[src/rtl/mux_rr_arbiter.sv]
// rtl/mux_rr_arbiter.sv - round-robin arbiter sharing a 32-bit 4:1 mux into a registered output slot
// Optional per-requester burst lock, bounded by LOCK_MAX consecutive grants.

module mux_4x1_32b (
   input  logic [1:0]  sel,
   input  logic [31:0] d0,
   input  logic [31:0] d1,
   input  logic [31:0] d2,
   input  logic [31:0] d3,
   output logic [31:0] y
);
   always_comb begin
      case (sel)
         2'd0:    y = d0;
         2'd1:    y = d1;
         2'd2:    y = d2;
         default: y = d3;
      endcase
   end
endmodule

module mux_rr_arbiter #(
   parameter int unsigned LOCK_MAX = 8
) (
   input  logic        clk,
   input  logic        rst,
   input  logic [3:0]  req,
   input  logic [3:0]  lock,
   input  logic [31:0] d0,
   input  logic [31:0] d1,
   input  logic [31:0] d2,
   input  logic [31:0] d3,
   input  logic        out_ready,
   output logic [3:0]  gnt,
   output logic [1:0]  sel,
   output logic        out_valid,
   output logic [31:0] out_data,
   output logic [1:0]  out_src,
   output logic        locked
);
   localparam logic [0:0] IDLE   = 1'b0;
   localparam logic [0:0] LOCKED = 1'b1;
   localparam logic [3:0] LOCK_MAX_C = 4'(LOCK_MAX);

   logic [0:0]  state_q, state_d;
   logic [1:0]  ptr_q, ptr_d;
   logic [1:0]  owner_q, owner_d;
   logic [3:0]  cnt_q, cnt_d;
   logic        out_valid_q, out_valid_d;
   logic [31:0] out_data_q, out_data_d;
   logic [1:0]  out_src_q, out_src_d;

   logic        slot_free;
   logic        found;
   logic        eligible;
   logic        grant;
   logic [1:0]  rr_win;
   logic [1:0]  win;
   logic [1:0]  idx;
   logic [3:0]  cnt_inc;
   logic [31:0] mux_y;

   mux_4x1_32b u_mux (
      .sel (sel),
      .d0  (d0),
      .d1  (d1),
      .d2  (d2),
      .d3  (d3),
      .y   (mux_y)
   );

   always_comb begin
      slot_free = !out_valid_q | out_ready;
      found     = 1'b0;
      rr_win    = ptr_q;
      idx       = ptr_q;
      for (int k = 0; k < 4; k++) begin
         idx = ptr_q + 2'(k);
         if (!found && req[idx]) begin
            found  = 1'b1;
            rr_win = idx;
         end
      end
      if (state_q == LOCKED) begin
         win      = owner_q;
         eligible = req[owner_q];
      end else begin
         win      = rr_win;
         eligible = found;
      end
      // rst gates the grant so gnt drops the instant reset is asserted
      grant = slot_free & eligible & !rst;
      gnt   = grant ? (4'b0001 << win) : 4'b0000;
      sel   = grant ? win : out_src_q;
   end

   always_comb begin
      state_d     = state_q;
      ptr_d       = ptr_q;
      owner_d     = owner_q;
      cnt_d       = cnt_q;
      out_valid_d = out_valid_q;
      out_data_d  = out_data_q;
      out_src_d   = out_src_q;
      cnt_inc     = cnt_q + 4'd1;

      if (grant) begin
         out_data_d  = mux_y;
         out_src_d   = win;
         out_valid_d = 1'b1;
      end else if (out_ready) begin
         out_valid_d = 1'b0;
      end

      case (state_q)
         IDLE: begin
            if (grant) begin
               ptr_d = win + 2'd1;
               if (lock[win] && (LOCK_MAX > 1)) begin
                  state_d = LOCKED;
                  owner_d = win;
                  cnt_d   = 4'd1;
               end
            end
         end
         default: begin
            if (!req[owner_q] ||
                (grant && (!lock[owner_q] || cnt_inc >= LOCK_MAX_C))) begin
               state_d = IDLE;
               cnt_d   = 4'd0;
               ptr_d   = owner_q + 2'd1;
            end else if (grant) begin
               cnt_d = cnt_inc;
            end
         end
      endcase
   end

   always_ff @(posedge clk or posedge rst) begin
      if (rst) begin
         state_q     <= IDLE;
         ptr_q       <= 2'd0;
         owner_q     <= 2'd0;
         cnt_q       <= 4'd0;
         out_valid_q <= 1'b0;
         out_data_q  <= 32'd0;
         out_src_q   <= 2'd0;
      end else begin
         state_q     <= state_d;
         ptr_q       <= ptr_d;
         owner_q     <= owner_d;
         cnt_q       <= cnt_d;
         out_valid_q <= out_valid_d;
         out_data_q  <= out_data_d;
         out_src_q   <= out_src_d;
      end
   end

   assign out_valid = out_valid_q;
   assign out_data  = out_data_q;
   assign out_src   = out_src_q;
   assign locked    = (state_q == LOCKED);
endmodule

[config.mk]
export PLATFORM = ihp-sg13g2
export DESIGN_NAME = mux_rr_arbiter
export DESIGN_NICKNAME = d
export VERILOG_FILES = /design/src/rtl/mux_rr_arbiter.sv
export SDC_FILE = /design/constraint.sdc
export NUM_CORES = 1
export LEC_CHECK = 0
export ABC_CLOCK_PERIOD_IN_PS = 6900
export BUFFER_PORTS_ARGS = -buffer_cell sg13g2_buf_2
export CAP_MARGIN = 30
export CORE_ASPECT_RATIO = 1.2
export CORE_MARGIN = 20
export CORE_UTILIZATION = 51
export DETAILED_ROUTE_END_ITERATION = 10
export PLACE_DENSITY_LB_ADDON = 0.25
export SYNTH_ARGS = -nofsm -noshare
export SYNTH_HDL_FRONTEND = slang
export SYNTH_HIERARCHICAL = 1
export SYNTH_SLANG_ARGS = --single-unit
[constraint.sdc]
create_clock -name clk -period 6.9 [get_ports clk]
set_input_delay 0.345 -clock clk [delete_from_list [all_inputs] [get_ports clk]]
set_output_delay 0.345 -clock clk [all_outputs]
set_load 0.02 [all_outputs]
# Word level (Yosys, flattened, before mapping)
# Cells that the tools add are included.
# classes
n_shift	1
n_reduce_logical	21
n_lt_le_gt_ge	7
eq_ne	3
addsub	6
muxes	40
n_bitwise	4
# ops
op	n
32-bit case mux with 3 select lines	1
4-bit 2-to-1 mux	6
2-bit by 3-bit less-than comparator with 1-bit output, second input constant	6
1-bit 2-to-1 mux	18
2-bit 2-to-1 mux	8
1-bit binary-select mux with 2-bit select	7
2-bit nonzero test	4
1-bit logical NOT	7
2-bit by 1-bit adder with 2-bit output, second input constant	3
3-bit AND reduction	2
2-bit adder, second input constant	2
4-bit by 1-bit adder with 4-bit output, second input constant	1
4-bit greater-or-equal comparator, second input constant	1
1-bit logical AND	4
1-bit by 2-bit << shifter with 4-bit output, first input constant	1
1-bit bitwise AND	2
2-bit by 1-bit == test with 1-bit output, second input constant	1
2-bit == test, second input constant	1
2-bit logical NOT	1
1-bit logical OR	2
2-bit by 1-bit inequality test with 1-bit output, second input constant	1
2-bit AND reduction	1
1-bit inverter	1
1-bit bitwise OR	1
# word_totals
in_bits	139
word_cells	89
output_inout_bits	42
regBits	44

# Depth between registers and ports, before layout
# Gate-level depths: netlist of the first run.
# logic_depth
ltp_word	19
mapped_depth	11
depth_no_buf	8

# Modules after synthesis
# Netlist of the first run, hierarchy kept.
# by_module_without_submodules
module	n_inst	cells_each	seq_area_each_um2	area_per_inst_um2
mux_rr_arbiter	1	178	2155.5	3799.3
mux_4x1_32b	1	40	0.0	1453.3

# Worst setup path after synthesis of the first run
# No wires, ideal clock.
# synth_path
kind	input -> register
startpoint	in rst
endpoint	reg out_data_q[10], in the netlist out_data[10]
t_required_ns	6.782
arrival_time_ns	2.338
cell_stages	10
setup_ns	0.118
path_buffers	4
path_slack_ns	4.444
path_cell_list	inv_1 > and2_1 > and2_1 > buf_2 > buf_2 > mux2_2 > buf_16 > buf_16 > mux4_1 > mux2_1
# synth_between
elab_chain_cells	5
elab_cells_between_ends	7
cone_classes	2 x eq/ne; 2 x mux; 1 x bitwise; 2 x reduce/logical
# synth_rtl
element	line_no	text
from (decl)	26	input logic rst,
1-bit logical NOT (no line) *	--	
1-bit bitwise AND *	92	grant = slot_free & eligible & !rst;
2-bit 2-to-1 mux *	--	
net sel[1]	35	output logic [1:0] sel,
2-bit == test, or another cell as far along	13	case (sel)
32-bit case mux with 3 select lines *	13	
net mux_y[10]	61	logic [31:0] mux_y;
to (signal assigned)	154	out_data_q <= out_data_d;
to (decl)	50	logic [31:0] out_data_q, out_data_d;
# The timed path passes the listed nets; every way through them passes the cells marked *.
# A chain may end at the register's enable or synchronous reset.

# Worst setup path in the final report of the first run
# layout_path
startpoint	reg owner_q[0]
endpoint	reg out_data_q[28], in the netlist out_data[28]
# layout_between
elab_chain_cells	8
elab_cells_between_ends	11
cone_classes	2 x eq/ne; 6 x mux; 2 x bitwise; 1 x reduce/logical
# layout_rtl
element	line_no	text
from (decl)	47	logic [1:0] owner_q, owner_d;
from (signal assigned)	151	owner_q <= owner_d;
1-bit binary-select mux with 2-bit select	86	eligible = req[owner_q];
1-bit 2-to-1 mux (implied by the code)	86	
1-bit 2-to-1 mux	84	if (state_q == LOCKED) begin
1-bit bitwise AND (2 in series)	92	
2-bit 2-to-1 mux *	--	
2-bit == test, or another cell as far along	13	
32-bit case mux with 3 select lines *	13	
net mux_y[28]	61	
# The timed path passes the listed nets; every way through them passes the cells marked *. The select of a mux whose other input is x is not followed.

==> results of run 1 <==
routing by layer:
layer / up-vias / track usage (%) / share of wire, %
Metal2: 1107 / 25.7 / 60
Metal4: 0 / 0.243 / 1.6
Metal3: 40 / 12.5 / 38
Metal1: 1310 / - / -
Metal5: - / 0 / 0
sequential cells by signal, summed over array words and instances (netlist names):
name and count:
out_data 32, cnt_q 4, out_src 2, owner_q 2, ptr_q 2, locked 1
out_valid 1
cells by family (layout without fill, tap and decap cells):
family,after synthesis,after routing,share of synthesized area [%]
flip-flops,44,44,41.0
AND/OR/NAND/NOR,55,55,9.60
buffers and inverters,21,223,6.46
multiplexers,69,69,36.8
AO/OA/AOI/OAI,27,27,5.56
XOR/XNOR,2,2,0.553
cells in the final DEF, fill, tap and decap left out, drive strengths merged, types with 4 or more instances in the layout:
master,n
inv,11
o21ai,7
mux2,35
nand2,14
buf,212
a221oi,5
nor2,6
mux4,34
dfrbpq,44
and2,7
nor3,4
nand2b,9
a21oi,11
through the flow:
stage	cell area, um2	hold WS [ns]	instances	utilization, %	setup WS (ns)
2_1_floorplan	5250	0.265	218	-	4.44
3_3_place_gp	6750	0.279	407	69.2	4.52
3_5_place_dp	6750	0.276	407	69.2	4.44
4_1_cts	6900	0.292	420	70.8	4.53
5_1_grt	6900	0.304	420	70.8	4.43
6_report	6900	0.291	420	70.8	4.52
area by class of cell:
class / count / area, um2 / share of cell area (%)
clock buffer: 9 / 131 / 1.89
clock inverter: 4 / 21.8 / 0.315
inverter: 7 / 38.1 / 0.552
multi-input combinational: 153 / 2760 / 39.9
sequential: 44 / 2160 / 31.2
timing repair buffer: 203 / 1800 / 26.1
report_power, final:
| group | switching [W] | total (W) | internal (W) |
|---|---|---|---|
| registers | 0.0000494 | 0.000561 | 0.000512 |
| logic | 0.000300 | 0.000719 | 0.000418 |
| clock network | 0.0000578 | 0.000108 | 0.0000497 |
worst paths after layout:
check | end | depth (start not counted) | slack [ns]
worst max-delay path | out_data[28] | 9 | 4.52
worst min-delay path | cnt_q[3] | 2 | 0.29
worst max register to register | out_data[28] | 9 | 4.52
worst min register to register | cnt_q[3] | 2 | 0.29
max in group asynchronous | out_data[26] | 5 | 5.82
min in group asynchronous | cnt_q[3] | 3 | 0.56
worst register-to-register path: stages, from the launching register on:
cell and delay, ns:
dfrbpq_1 0.29, mux4_1 0.32, nand2_2 0.07, o21ai_1 0.08, and2_1 0.19, mux2_2 0.25, buf_1 0.22, buf_1 0.37
mux4_1 0.33, mux2_1 0.13
==> out/results.ini, run 1 <==
[clocking]
cts_max_path_buffers=2
cts_hold_buf=0
cts.repair.resized=0
cts-buffers-inserted=9
path_clk_slew_ns=0.05
htreeDepth=3
cts_tree=built
cts.sinks=44
cts-root-buf=buf_4
cts_setup_buffers=0
clock_latency_ns=0.23

[sta]
finalMaxSlewViolations=0
setup_viol=0
tns_ns=0
rsz0062_at_grt=no
drv_fanout=0
max_slew_margin_pct=82.4
finalHoldViolations=0
fin_crit_sh_pct=34.5
clock_skew_ns=0.00418
tightest_slew_ns=0.441
finalCriticalPeriod_ns=2.38
fmaxAchievable_mhz=421

[worst_setup_path]
cp_data_arrival_time_ns=2.49
cp.required_ns=7.01
worstReg2RegStart=owner_q[0]
cp_num_buf_inv=2
critPathSlowestCell=buf_1
crit_path_max_incr_delay_ns=0.37
critPathTopFamily=multiplexers
path_cells=mux4_1 -> nand2_2 -> o21ai_1 -> and2_1 -> mux2_2 -> buf_1 -> buf_1 -> mux4_1 -> mux2_1
crit_start=owner_q[0]
start_kind=flop
critPathMaxFanout=8
cp-end-kind=flop
critPathKind=flop to flop

[routing]
viasPerCell=5.85
wl_metal2_um=8190
drtAntennaViolNets=0
drtPass1Iterations=4
post-route-drc-count=0
wl_metal3_um=5240
wl_per_cell_um=32.5
vias=2457
totalWireLength_um=13700
drt_iter0_drc=145
wl_metal4_um=217

[power_and_ir_drop]
ir_drop_mv=1.52
p_per_area_nw_per_um2=201
power.total_w=0.00139
p_leak_nw=229

[synthesis]
synthesis.area_um2=5250
synth_common_cells=dfrbpq_1 (44), mux2_1 (34), mux4_1 (34)
syn-mean-instance-area_um2=24.1
postSynthCellCount=218
synth_most_common_cell=dfrbpq_1
mappedNetlistNets=357
synth_top_area_share_pct=41.0
yosysSeqAreaShare_pct=41.0
ys_types=35
ys_ff_latch=44
synthTopCellsByArea=dfrbpq_1 (41%), mux4_1 (25%), mux2_1 (12%)
dominantRegCellSynth=dfrbpq_1
ys_warn_count=4
yosys.area.top_type=dfrbpq_1

[die]
fp.dieW_um=133
tap_cells=0
core_um2=9750
row_count=28
die_y_um=151
num_io_pins=181
fp.dieArea_um2=20100
initial_core_util_pct=53.9

[place]
port_buffers=180
hpwlAfterDp_um=11900
routabilityCongestion=0.625

[outcome]
status=complete, no violations

[global_routing]
grt_max_degree=9
overflow=0
grt_usage_pct=9.12
antenna_found_initial=0
grt_pass1_wl_um=19200
grt_pass1_vias=2661

[run]
maxCapViolCount=0

[finish]
nNetsFinal=557
insertedDiodeCount=0
drive_above_1_share_pct=46.9
final.fill_count=451
syn_to_final_growth_pct=31.4

[hold_path]
hold_start=cnt_q[3]
hp-class=flop to flop

(Power assumes the default switching activity.)
==> run 2: changes to the inputs <==
--- a/config.mk
+++ b/config.mk
@@ -5,12 +5,12 @@
 export SDC_FILE = /design/constraint.sdc
 export NUM_CORES = 1
 export LEC_CHECK = 0
-export ABC_CLOCK_PERIOD_IN_PS = 6900
+export ABC_CLOCK_PERIOD_IN_PS = 2300
 export BUFFER_PORTS_ARGS = -buffer_cell sg13g2_buf_2
 export CAP_MARGIN = 30
 export CORE_ASPECT_RATIO = 1.2
 export CORE_MARGIN = 20
-export CORE_UTILIZATION = 51
+export CORE_UTILIZATION = 47
 export DETAILED_ROUTE_END_ITERATION = 10
 export PLACE_DENSITY_LB_ADDON = 0.25
 export SYNTH_ARGS = -nofsm -noshare
==> constraint.sdc (replaced) <==
create_clock -name clk -period 2.3 [get_ports clk]
set_input_delay 0.115 -clock clk [delete_from_list [all_inputs] [get_ports clk]]
set_output_delay 0.115 -clock clk [all_outputs]
set_load 0.02 [all_outputs]
==> run 2 against run 1 <==
Against the previous run:
- critical path depth decreased by 1
- sequential share of layout area shrank 0.27 points
- fmax grew 18%
- via count shrank 2.0%
- design area up 0.87%
- count of clock-buffer cells in the layout unchanged
- die area grew 6.1%
- sequential power increased to 3.0 times the previous value
- combinational power increased to 3.0 times the previous value
- total power rose to 3.0 times the previous value
==> out/results.ini, run 2 (same netlist as run 1, synthesis figures left out) <==
[outcome]
status=complete, no violations

[worst_setup_path]
critPathKind=flop to flop
critPathMaxFanout=8
cp_data_arrival_time_ns=2.13
start_kind=flop
cp-end-kind=flop
cp.required_ns=2.41

[clocking]
cts-root-buf=buf_4
cts.sinks=44
cts-buffers-inserted=9
clock_latency_ns=0.23
path_clk_slew_ns=0.05
htreeDepth=3
cts_hold_buf=0
cts_tree=built
cts.repair.resized=0
cts_setup_buffers=0
cts_max_path_buffers=2

[global_routing]
grt_pass1_wl_um=19000
antenna_found_initial=0
grt_usage_pct=8.43
grt_max_degree=9
overflow=0
grt_pass1_vias=2774

[routing]
drtPass1Iterations=4
drtAntennaViolNets=0
totalWireLength_um=13100
viasPerCell=5.68
post-route-drc-count=0
wl_per_cell_um=31.0
vias=2408
drt_iter0_drc=114

[place]
place_inst=411
dpl_cell_area_um2=6810
hpwlAfterDp_um=11300
routabilityCongestion=0.619
port_buffers=180

[power_and_ir_drop]
p_per_area_nw_per_um2=600
ir_drop_mv=4.14
power.total_w=0.00418
p_leak_nw=277

[finish]
nNetsFinal=561
design_area_um2=6960
drive_above_1_share_pct=47.9
final_cell_mix=buf_2 (184), dfrbpq_1 (44), mux4_1 (34), mux2_1 (34), buf_1 (21)
multi_input_area_um2=2760
syn_to_final_growth_pct=32.6
final.fill_count=492
final_cell_count_no_fill=424
seqCellArea_um2=2160
largest_reg_flops=32
insertedDiodeCount=0
final_core_util_pct=66.2
final_common_cell=buf_2

[sta]
fin_crit_sh_pct=88.0
clock_skew_ns=0.0116
rsz0062_at_grt=no
max_slew_margin_pct=88.7
setup_viol=0
tightest_slew_ns=0.283
drv_fanout=0
finalCriticalPeriod_ns=2.02
finalMaxSlewViolations=0
finalHoldViolations=0
tns_ns=0
fmaxAchievable_mhz=494

[die]
fp.dieArea_um2=21300
tap_cells=0
initial_core_util_pct=49.9
die_y_um=156
fp.dieW_um=137
row_count=29
core_um2=10500
num_io_pins=181

[run]
maxCapViolCount=0

[hold_path]
hp-class=input port to flop

[run 2: routing by layer]
layer   wire length [um]  share of wire [%]  up-vias  track usage, %
Metal1                 -                  -     1322               -
Metal2              6950                 53     1050            20.1
Metal3              5990                 46       36            14.2
Metal4               191                1.5        0               0
Metal5                 0                  0        -               0
[run 2: final cells by class]
class	count	area share, %
multi-input cells	153	39.6
flip-flops and latches	44	31.0
repair buffers	207	26.7
clock buffers	9	1.88
inverters	7	0.547
clock inverters	4	0.313
[run 2: final timing paths]
path                             from            to  slack, ns  cells past startpoint
max                        owner_q[0]   out_data[7]       0.28                      8
min                         out_ready     out_valid        0.1                      3
max reg2reg                owner_q[0]   out_data[7]       0.28                      8
min reg2reg                  cnt_q[3]      cnt_q[3]       0.30                      2
max in group asynchronous         rst  out_data[27]       1.30                      5
min in group asynchronous         rst     out_valid       0.25                      2
[run 2: through the flow]
step                hold WS (ns)  worst slack [ns]
floorplan                  0.249            0.0739
global placement           0.282             0.350
detailed placement         0.278             0.286
CTS                       0.0862             0.268
global route              0.0883            0.0944
finish                    0.0966             0.277
[run 2: critical path: stages (launching register included)]
cell	delay, ns
dfrbpq_1	0.28
mux4_1	0.30
nand2_2	0.06
o21ai_1	0.07
and2_1	0.20
mux2_2	0.29
buf_1	0.29
mux4_1	0.30
mux2_1	0.12
[run 2: where the power goes]
group | switching [W] | internal (W)
Combinational | 0.000901 | 0.00128
Clock | 0.000171 | 0.000149
Sequential | 0.000138 | 0.00153
